### src/rtl/adder_pkg.sv
// adder_pkg: shared types, parameter check and saturation constants for pipelined_adder
package adder_pkg;
    localparam int MAX_WIDTH = 256;
    typedef enum logic {OP_ADD = 1'b0, OP_SUB = 1'b1} op_e;
    function automatic bit params_ok(input int width, input int stages);
        return width >= 2 && stages >= 1 && width % stages == 0;
    endfunction
    function automatic logic [MAX_WIDTH-1:0] sat_max(input int width);
        logic [MAX_WIDTH-1:0] r;
        r = '0;
        for (int i = 0; i < width - 1; i++) r[i] = 1'b1;
        return r;
    endfunction
    function automatic logic [MAX_WIDTH-1:0] sat_min(input int width);
        logic [MAX_WIDTH-1:0] r;
        r = '0;
        r[width-1] = 1'b1;
        return r;
    endfunction
endpackage

### src/rtl/pipelined_adder_if.sv
// pipelined_adder_if: operand/result valid-ready bundle for pipelined_adder
//   in_valid/in_ready/a/b/cin/op : operand beat (master -> slave)
//   out_valid/out_ready/sum/cout/overflow : result beat (slave -> master)
interface pipelined_adder_if #(parameter int WIDTH = 16);
    import adder_pkg::*;
    logic in_valid;
    logic in_ready;
    logic [WIDTH-1:0] a;
    logic [WIDTH-1:0] b;
    logic cin;
    op_e op;
    logic out_valid;
    logic out_ready;
    logic [WIDTH-1:0] sum;
    logic cout;
    logic overflow;
    modport slave(input in_valid, a, b, cin, op, out_ready, output in_ready, out_valid, sum, cout, overflow);
    modport master(output in_valid, a, b, cin, op, out_ready, input in_ready, out_valid, sum, cout, overflow);
endinterface

### src/rtl/adder_stage.sv
// adder_stage: one C-bit carry segment, registered chunk sum, carry-out and valid
//   clk, rst_n (async, active-low), en (global advance)
//   valid_prev/carry_prev/a/b : inputs aligned to this stage
//   valid/carry/s             : registered results
module adder_stage #(parameter int C = 4) (
    input  logic         clk,
    input  logic         rst_n,
    input  logic         en,
    input  logic         valid_prev,
    input  logic         carry_prev,
    input  logic [C-1:0] a,
    input  logic [C-1:0] b,
    output logic         valid,
    output logic         carry,
    output logic [C-1:0] s
);
    logic [C:0] total;
    assign total = {1'b0, a} + {1'b0, b} + {{C{1'b0}}, carry_prev};
    always_ff @(posedge clk or negedge rst_n) begin
        if (!rst_n) begin
            valid <= 1'b0;
            carry <= 1'b0;
            s     <= '0;
        end else if (en) begin
            valid <= valid_prev;
            carry <= total[C];
            s     <= total[C-1:0];
        end
    end
endmodule

### src/rtl/pipelined_adder.sv
// pipelined_adder: WIDTH-bit add/sub split into STAGES registered carry segments
//   clk, rst_n (async, active-low), bus : pipelined_adder_if.slave
//   Macro PIPELINED_ADDER_SAT_EN: saturate sum on signed overflow (default wraps)
module pipelined_adder
    import adder_pkg::*;
#(
    parameter int WIDTH  = 16,
    parameter int STAGES = 4
) (
    input logic              clk,
    input logic              rst_n,
    pipelined_adder_if.slave bus
);
    localparam int C = WIDTH / STAGES;
    if (!params_ok(WIDTH, STAGES)) begin : g_bad
        $error("pipelined_adder: illegal WIDTH=%0d STAGES=%0d", WIDTH, STAGES);
    end
    logic en, cin_eff, msb_x, ovf;
    logic [WIDTH-1:0] b_eff, raw;
    logic [STAGES-1:0] valid, carry;
    logic [C-1:0] chunk [STAGES];
    assign en = !valid[STAGES-1] || bus.out_ready;
    assign bus.in_ready = rst_n && en;
    assign b_eff = bus.op == OP_SUB ? ~bus.b : bus.b;
    assign cin_eff = bus.op == OP_SUB ? !bus.cin : bus.cin;
    for (genvar k = 0; k < STAGES; k++) begin : g_st
        // ka/kb: operand chunks k and above, delayed k cycles; acc: result bits below and including chunk k
        logic [WIDTH-k*C-1:0] ka, kb;
        logic [(k+1)*C-1:0] acc;
        logic v_prev, c_prev;
        if (k == 0) begin : g_first
            assign ka = bus.a;
            assign kb = b_eff;
            assign v_prev = bus.in_valid;
            assign c_prev = cin_eff;
            assign acc = chunk[0];
        end else begin : g_rest
            logic [k*C-1:0] lo;
            always_ff @(posedge clk or negedge rst_n) begin
                if (!rst_n) begin
                    ka <= '0;
                    kb <= '0;
                    lo <= '0;
                end else if (en) begin
                    ka <= g_st[k-1].ka[WIDTH-(k-1)*C-1:C];
                    kb <= g_st[k-1].kb[WIDTH-(k-1)*C-1:C];
                    lo <= g_st[k-1].acc;
                end
            end
            assign v_prev = valid[k-1];
            assign c_prev = carry[k-1];
            assign acc = {chunk[k], lo};
        end
        adder_stage #(.C(C)) u_stage (
            .clk(clk), .rst_n(rst_n), .en(en),
            .valid_prev(v_prev), .carry_prev(c_prev),
            .a(ka[C-1:0]), .b(kb[C-1:0]),
            .valid(valid[k]), .carry(carry[k]), .s(chunk[k])
        );
    end
    // Carry into the MSB is a^b^sum at that bit, so keeping a^b of the top bit is enough for overflow
    always_ff @(posedge clk or negedge rst_n) begin
        if (!rst_n) msb_x <= 1'b0;
        else if (en) msb_x <= g_st[STAGES-1].ka[C-1] ^ g_st[STAGES-1].kb[C-1];
    end
    assign raw = g_st[STAGES-1].acc;
    assign ovf = raw[WIDTH-1] ^ msb_x ^ carry[STAGES-1];
    assign bus.out_valid = valid[STAGES-1];
    assign bus.cout = carry[STAGES-1];
    assign bus.overflow = ovf;
`ifdef PIPELINED_ADDER_SAT_EN
    // On overflow the raw sign is flipped, so a negative raw result means positive operands
    assign bus.sum = ovf ? (raw[WIDTH-1] ? WIDTH'(sat_max(WIDTH)) : WIDTH'(sat_min(WIDTH))) : raw;
`else
    assign bus.sum = raw;
`endif
endmodule
### src/flat_wrapper.sv
// flat-port wrapper written by rule: the top's interface ports become plain ports
module pipelined_adder_flat import adder_pkg::*;
#(
    parameter int WIDTH  = 16,
    parameter int STAGES = 4
)
  (clk, rst_n, bus_in_valid, bus_a, bus_b, bus_cin, bus_op, bus_out_ready, bus_in_ready, bus_out_valid, bus_sum, bus_cout, bus_overflow);
  pipelined_adder_if #(.WIDTH(WIDTH)) bus_i ();
  input logic clk;
  input logic rst_n;
  input wire logic [$bits(bus_i.in_valid)-1:0] bus_in_valid;
  input wire logic [$bits(bus_i.a)-1:0] bus_a;
  input wire logic [$bits(bus_i.b)-1:0] bus_b;
  input wire logic [$bits(bus_i.cin)-1:0] bus_cin;
  input wire logic [$bits(bus_i.op)-1:0] bus_op;
  input wire logic [$bits(bus_i.out_ready)-1:0] bus_out_ready;
  output wire logic [$bits(bus_i.in_ready)-1:0] bus_in_ready;
  output wire logic [$bits(bus_i.out_valid)-1:0] bus_out_valid;
  output wire logic [$bits(bus_i.sum)-1:0] bus_sum;
  output wire logic [$bits(bus_i.cout)-1:0] bus_cout;
  output wire logic [$bits(bus_i.overflow)-1:0] bus_overflow;
  assign bus_i.in_valid = bus_in_valid;
  assign bus_i.a = bus_a;
  assign bus_i.b = bus_b;
  assign bus_i.cin = bus_cin;
  assign bus_i.op = bus_op;
  assign bus_i.out_ready = bus_out_ready;
  assign bus_in_ready = bus_i.in_ready;
  assign bus_out_valid = bus_i.out_valid;
  assign bus_sum = bus_i.sum;
  assign bus_cout = bus_i.cout;
  assign bus_overflow = bus_i.overflow;
  pipelined_adder #(.WIDTH(WIDTH), .STAGES(STAGES)) u_core (.clk(clk), .rst_n(rst_n), .bus(bus_i));
endmodule
### config.mk
export PLATFORM = ihp-sg13g2
export DESIGN_NAME = pipelined_adder_flat
export DESIGN_NICKNAME = d
export VERILOG_FILES = /design/src/rtl/adder_pkg.sv /design/src/rtl/pipelined_adder_if.sv /design/src/rtl/adder_stage.sv /design/src/rtl/pipelined_adder.sv /design/src/flat_wrapper.sv
export SDC_FILE = /design/constraint.sdc
export NUM_CORES = 1
export LEC_CHECK = 0
export ABC_AREA = 1
export BUFFER_PORTS_ARGS = -buffer_cell sg13g2_buf_2
export CORE_MARGIN = 24
export CORE_UTILIZATION = 30
export DETAILED_ROUTE_END_ITERATION = 8
export GPL_TIMING_DRIVEN = 0
export PLACE_DENSITY_LB_ADDON = 0.1
export SYNTH_ARGS = -nofsm -noshare
export SYNTH_HDL_FRONTEND = slang
export SYNTH_SLANG_ARGS = --single-unit
### constraint.sdc
create_clock -name clk -period 1.16 [get_ports clk]
set_input_delay 0.058 -clock clk [delete_from_list [all_inputs] [get_ports clk]]
set_output_delay 0.058 -clock clk [all_outputs]
set_load 0.02 [all_outputs]
==> key figures, run 1 <==
Run status
  • Status: finished with violations
  • Violations in the final reports: fanout limit

Yosys
  • Synth cell types: 22
  • Mapped Area: 7890 sq um
  • Multiplexer share of the synthesized area: 7.13%
  • Largest family of logic cells by synthesized area: simple AND/OR/NAND/NOR gates
  • Synth Instances: 411
  • Compound-Gate Fraction of Synth Area: 8.10%
  • Sequential fraction of the synthesis area: 60.2%
  • Avg Inst Size Synth: 19.2 sq um
  • XOR/XNOR Fraction of Synth Area: 7.91%
  • Synthesized flop and latch total: 97
  • Post-synthesis simple-gate area fraction: 11.8%
  • Syn_nets: 449
  • Syn. warnings: 1

Place
  • Port Buf Inserts: 56
  • Hpwl dp: 12300 um
  • Gpl congestion: 0.508

Min path
  • Worst Hold Path Cells: 5
  • Hold Path Class: in2reg
  • Hold EP: u_core.g_st[0].u_stage.carry$_DFFE_PN0P_
  • Min-delay src: bus_a[3]

Clock tree
  • CTS root buf: buf_8
  • Worst-case clock buffer depth: 2
  • Cts bufs inserted: 17
  • Clock sink count: 97
  • CTS H-tree depth: 4
  • TritonCTS clock tree: built
  • Clock transition at path regs: 30 ps
  • Clk Latency, worst-skew pair: 310 ps

Setup path
  • R2R Path Start: u_core.g_st[2].ka[0]$_DFFE_PN0P_
  • Crit. End Element: flip-flop
  • WS Path Type: reg2reg
  • R2r worst-path depth: 11
  • Critical Path RT: 1350 ps
  • Worst Path Arrival: 1250 ps
  • Worst setup SP type: flip-flop
  • Reg-to-reg endpoint: u_core.g_st[2].u_stage.carry$_DFFE_PN0P_
  • Worst Path Max Fanout: 2
  • Worst reg-to-reg setup slack: 100 ps

Final layout
  • Count of antenna diodes in the layout: 0
  • Area Growth Syn to Fin: 30.5%
  • Final nets: 596
  • Final core utilization: 40.1%
  • Layout cell share with drive strength beyond 1: 20.7%
  • Register area: 4760 sq um
  • Fillers: 1592
  • Area taken by multi-input logic gates: 2780 sq um

Timing
  • Max-fanout violation count: 1
  • Max Freq: 0.943 GHz
  • Min Tclk post-route: 1060 ps
  • RSZ-0062 raised after global routing: true
  • Setup tns final: 0 ps
  • Clock skew: 16.0 ps
  • Final hold violations: 0
  • Rel. slew slack: 87.2%
  • Tightest Pin Transition: 321 ps
  • Fin crit share: 91.4%
  • Setup violations, final: 0
  • Worst Hold Slack: 48.1 ps
  • Slew Viols, Final: 0

Detailed routing
  • Routed WL: 16200 um
  • First-pass iteration count of the detailed router: 4
  • DR WL/cell: 28.3 um
  • Detailed-route via count: 3109
  • DRC viols: 0
  • Final ANT Viol Nets: 0
  • Vias/cell: 5.44
  • 1st-iter DRT viols: 108

Die
  • Row count: 42
  • Core Area: 25700 sq um
  • Chip Height: 210 um
  • Full die area: 44200 sq um
  • # IOs: 58
  • Chip Width: 210 um
  • # Taps: 0
  • Initial Util: 30.7%

Global routing
  • Total grt overflow: 0
  • Number of global-route vias before repair: 3474
  • Gr usage total: 5.01%
  • Global-route wire length before repair: 24500 um
  • Initial antenna violation count: 0
  • Largest net degree at the start of global routing: 17

Pwr
  • Leak: 1030 nW
  • PwrDens: 1340 nW/um^2
  • Internal: 0.0104 W
  • Worst ir drop on vdd: 17.0 mV
  • Clk pwr share: 22.9%
  • Total power: 0.0137 W
  • Part of the power in registers: 51.2%
  • Sw Pwr: 0.00332 W
  • Combinational Power Share: 25.9%
  • Switching power share of the total: 24.1%

Job
  • Max-cap violation count: 0
==> repair_timing <==
action | in CTS | in global routing
endpoints found under the setup margin | 69 | 74
pin swaps | 0 | 3
resized for setup | 36 | 28
hold buffers | 27 | 0
hold endpoints to repair | 25 | 0
setup buffers | 5 | 6
==> layout make-up <==
class	count	area share, %
Clock inverter	15	0.793
Inverter	27	1.45
Buffer	23	2.96
Timing Repair Buffer	129	14.3
Clock buffer	17	7.28
Sequential cell	97	46.2
Multi-Input combinational cell	263	27.0
==> cells in the final DEF, fill, tap and decap left out, types with 27 or more instances in the layout <==
master	count
o21ai_1	35
dfrbpq_1	95
a21oi_1	31
buf_2	64
nor2_1	32
dlygate4sd3_1	27
mux2_1	31
nand2_1	62
inv_1	41
buf_1	42
==> registers in the layout, indices dropped and copies added (netlist names) <==
register and flops:
u_core.msb_x 1, u_core.g_st.ka 24, u_core.g_st.g_rest.lo 24, u_core.g_st.u_stage.s 16
u_core.g_st.kb 24, u_core.g_st.u_stage.carry 4, u_core.g_st.u_stage.valid 4
==> metrics by stage <==
stage               worst slack [ps]  cell area [sq um]  instances
global placement                -435               8400        467
global route                   -33.7              10300        571
floorplan                        145               7890        411
CTS                            -30.1              10200        567
finish                           100              10300        571
detailed placement              -301               8660        503
==> Yosys cell counts (all sizes together) <==
cell,instances,area (sq um)
nor2b,3,27.2
dfrbpq,97,4750
nand2,73,552
buf,24,236
nand3b,2,25.4
o21ai,35,318
inv,27,147
nor3,1,9.07
nand2b,3,27.2
a21o,2,25.4
nand3,5,45.4
nor2,33,243
xnor2,26,377
xor2,17,247
mux2,31,562
a21oi,32,296
==> kinds of logic after synthesis <==
group | Yosys count
flops | 97
compound gates | 69
simple gates | 120
xor+xnor | 43
mux | 31
buf+inv | 51
==> power by group through the flow <==
| stage | Sequential (W) | Clock, W | Combinational (W) |
|---|---|---|---|
| 4_1_cts | 0.00706 | 0.00321 | 0.00348 |
| 3_3_place_gp | 0.00709 | 0 | 0.00305 |
| 6_report | 0.00705 | 0.00315 | 0.00356 |
| 3_5_place_dp | 0.00710 | 0 | 0.00319 |
| 2_1_floorplan | 0.00707 | 0 | 0.00208 |
| 5_1_grt | 0.00717 | 0.00335 | 0.00399 |
==> routing by layer <==
| layer | track usage (%) | up-vias | part of all wire [%] | wire length [um] |
|---|---|---|---|---|
| Metal1 | - | 1712 | - | - |
| Metal2 | 11.9 | 1381 | 53 | 8630 |
| Metal4 | 0 | 0 | 0.74 | 119 |
| Metal5 | 0 | - | 0 | 0 |
| Metal3 | 8.46 | 16 | 46 | 7410 |
==> critical path, stage by stage, from the launching register on <==
cell	delay [ps]
dfrbpq_2	190
xor2_1	120
nand2_1	60
o21ai_1	80
nand2_1	90
o21ai_1	70
nand2_1	110
nand2_2	50
nand2_2	60
nand2_2	40
nand2_2	40
nand2_2	30
==> worst max-delay path by stage <==
| stage | slack, ps | startpoint | cells after the start | end |
|---|---|---|---|---|
| after floorplan | 150 | u_core.g_st[3].u_stage.valid$_DFFE_PN0P_ | 5 | u_core.g_st[3].g_rest.lo[10]$_DFFE_PN0P_ |
| after global placement | -430 | rst_n | 1 | u_core.g_st[0].u_stage.s[0]$_DFFE_PN0P_ |
| after detailed placement | -300 | u_core.g_st[3].u_stage.valid$_DFFE_PN0P_ | 7 | u_core.g_st[1].ka[2]$_DFFE_PN0P_ |
| after CTS | -30 | u_core.g_st[3].u_stage.valid$_DFFE_PN0P_ | 8 | bus_in_ready |
| after global routing | -30 | u_core.g_st[2].ka[0]$_DFFE_PN0P_ | 11 | u_core.g_st[2].u_stage.carry$_DFFE_PN0P_ |
| final | 100 | u_core.g_st[2].ka[0]$_DFFE_PN0P_ | 11 | u_core.g_st[2].u_stage.carry$_DFFE_PN0P_ |
Power figures use the tool's default switching activity.
==> inputs of run 2 (changes only) <==
- ABC_AREA: 1 -> 0
- CAP_MARGIN: default -> 10
==> run 2 against run 1 <==
  * Utilization decreased by 0.58 points
  * Clock-buffer cell count unchanged
  * Sequential share of layout area about the same
  * Register-to-register slack about the same
  * Largest cell class unchanged
  * Design area about the same
  * The run still ends with fanout limit unresolved
==> key figures, run 2 <==
Die
  • Chip Height: 212 um
  • # Taps: 0
  • Full die area: 45100 sq um
  • # IOs: 58
  • Initial Util: 31.1%
  • Row count: 42
  • Core Area: 26100 sq um
  • Chip Width: 212 um

Timing
  • Max-fanout violation count: 1
  • Max Freq: 0.934 GHz
  • Final hold violations: 0
  • Setup violations, final: 0
  • Slew Viols, Final: 0
  • RSZ-0062 raised after global routing: false
  • Tightest Pin Transition: 277 ps
  • Clock skew: 2.65 ps
  • Min Tclk post-route: 1070 ps
  • Setup tns final: 0 ps
  • Rel. slew slack: 89.0%
  • Fin crit share: 92.3%

Clock tree
  • Cts bufs inserted: 17
  • Clock sink count: 97
  • TritonCTS clock tree: built
  • CTS H-tree depth: 4
  • CTS root buf: buf_8
  • Worst-case clock buffer depth: 2
  • Clk Latency, worst-skew pair: 300 ps
  • Clock transition at path regs: 30 ps

Yosys
  • Syn. warnings: 1
  • Avg Inst Size Synth: 21.0 sq um
  • Top-count cell post-synth: dfrbpq_1
  • Synth area leader: dfrbpq_1
  • Sequential fraction of the synthesis area: 58.7%
  • Mapped Area: 8100 sq um
  • Main synth FF type: dfrbpq_1
  • Synthesized flop and latch total: 97
  • Top-area cell type share of the netlist area: 58.7%
  • Synth top area cells: dfrbpq_1 (59%), mux2_1 (14%), xnor2_1 (5.6%)
  • Post-synth top cells: dfrbpq_1 (97), mux2_1 (61), o21ai_1 (44)
  • Syn_nets: 424
  • Synth Instances: 386
  • Synth cell types: 25

Final layout
  • Area Growth Syn to Fin: 27.1%
  • Commonest non-fill, non-tap cell in the layout: dfrbpq_1
  • Final nets: 567
  • Largest regs: u_core.g_st.g_rest.lo (24), u_core.g_st.ka (24), u_core.g_st.kb (24)
  • Most frequent cells in the layout: dfrbpq_1 (94), buf_2 (68), mux2_1 (61)
  • Fillers: 1572
  • Count of antenna diodes in the layout: 0
  • Final Instance Area: 10300 sq um
  • Final std cells w/o fill: 542
  • Layout cell share with drive strength beyond 1: 19.2%

Global routing
  • Largest net degree at the start of global routing: 17
  • Gr usage total: 4.92%
  • Total grt overflow: 0
  • Initial antenna violation count: 0
  • Number of global-route vias before repair: 3444
  • Global-route wire length before repair: 24500 um

Pwr
  • Total power: 0.0136 W
  • Internal: 0.0104 W
  • Clk pwr share: 23.1%
  • Worst ir drop on vdd: 19.3 mV
  • Part of the power in registers: 52.3%
  • Switching power share of the total: 23.3%
  • Combinational Power Share: 24.7%
  • PwrDens: 1320 nW/um^2
  • Sw Pwr: 0.00318 W
  • Leak: 1060 nW

Place
  • Port Buf Inserts: 57
  • Hpwl dp: 12200 um
  • Gpl congestion: 0.494
  • Post-DP Area: 8860 sq um
  • Placed cell count: 477

Detailed routing
  • WL Metal4: 103 um
  • First-pass iteration count of the detailed router: 4
  • Detailed-route via count: 3045
  • DRC viols: 0
  • DR WL/cell: 29.4 um
  • Vias/cell: 5.62
  • 1st-iter DRT viols: 103
  • Routed wl Metal3: 7370 um
  • Routed length on Metal2: 8440 um
  • Routed WL: 15900 um
  • Final ANT Viol Nets: 0

Setup path
  • WS Path Type: reg2reg
  • Worst Path Arrival: 1250 ps
  • Worst setup SP type: flip-flop
  • Worst Path Max Fanout: 8
  • Worst reg-to-reg setup slack: 90 ps
  • Crit. End Element: flip-flop
  • Critical Path RT: 1340 ps

Min path
  • Hold Path Class: in2reg

Run status
  • Violations in the final reports: fanout limit
  • Status: finished with violations

Job
  • Max-cap violation count: 0
==> run 2: power by group through the flow <==
stage	clock [W]	combinational, W	sequential, W
CTS	0.00321	0.00335	0.00715
floorplan	0	0.00216	0.00710
global placement	0	0.00307	0.00717
global route	0.00332	0.00375	0.00727
finish	0.00314	0.00336	0.00712
detailed placement	0	0.00320	0.00717
==> run 2: repair_timing <==
action	4_1_cts	5_1_grt
hold endpoints to repair	26	0
endpoints found under the setup margin	80	48
pin swaps	0	6
setup buffers	2	6
gates resized for setup	22	12
hold buffers	26	0
==> run 2: layer usage <==
layer	vias up	GRT usage (%)	share of wire, %
Metal5	-	0	0
Metal4	0	0	0.65
Metal3	14	8.50	46
Metal2	1332	11.5	53
Metal1	1699	-	-
==> run 2: kinds of logic (layout without fill, tap and decap cells) <==
kind of cell              after synthesis  count (layout)  share of synthesized area, %
DFF                                    97              97                          58.7
buffers and inverters                  28             184                          2.62
muxes                                  61              61                          13.7
xor gates and xnor gates               44              44                          7.89
AOI/OAI and AO/OA                      69              69                          8.20
and+or+nand+nor                        87              87                          8.92
==> run 2: area by class of cell <==
class / instances / area (sq um) / area share (%)
timing repair buffer: 125 / 1330 / 12.9
buffer: 20 / 189 / 1.83
clock buffer: 17 / 749 / 7.28
sequential: 97 / 4760 / 46.2
multi-input combinational: 261 / 3150 / 30.6
inverter: 7 / 38.1 / 0.370
clock inverter: 15 / 81.6 / 0.793
==> run 2: path summary, 6_finish.rpt <==
kind,from,endpoint,cells past startpoint
worst max register to register,u_core.g_st[3].u_stage.valid$_DFFE_PN0P_,u_core.g_st[1].g_rest.lo[1]$_DFFE_PN0P_,6
max in group asynchronous,rst_n,u_core.g_st[1].kb[5]$_DFFE_PN0P_,4
min in group asynchronous,rst_n,u_core.g_st[1].u_stage.s[3]$_DFFE_PN0P_,3
worst min-delay path,bus_a[0],u_core.g_st[0].u_stage.s[0]$_DFFE_PN0P_,3
worst min register to register,u_core.g_st[0].u_stage.s[1]$_DFFE_PN0P_,u_core.g_st[0].u_stage.s[1]$_DFFE_PN0P_,2
worst max-delay path,u_core.g_st[3].u_stage.valid$_DFFE_PN0P_,u_core.g_st[1].g_rest.lo[1]$_DFFE_PN0P_,6
==> run 2: metrics by stage <==
stage	worst slack, ps	hold WS [ps]	util (%)
after floorplan	191	155	-
after global placement	-440	247	33.0
after detailed placement	-270	248	34.0
after CTS	18.0	32.3	39.1
after global routing	2.12	46.9	39.5
final	89.5	44.6	39.5
==> run 2: critical path, stage by stage (launching register included) <==
cell and delay (ps):
dfrbpq_2 200, nor2b_1 110, buf_4 110, buf_2 130, buf_2 140, buf_8 110
mux2_1 160
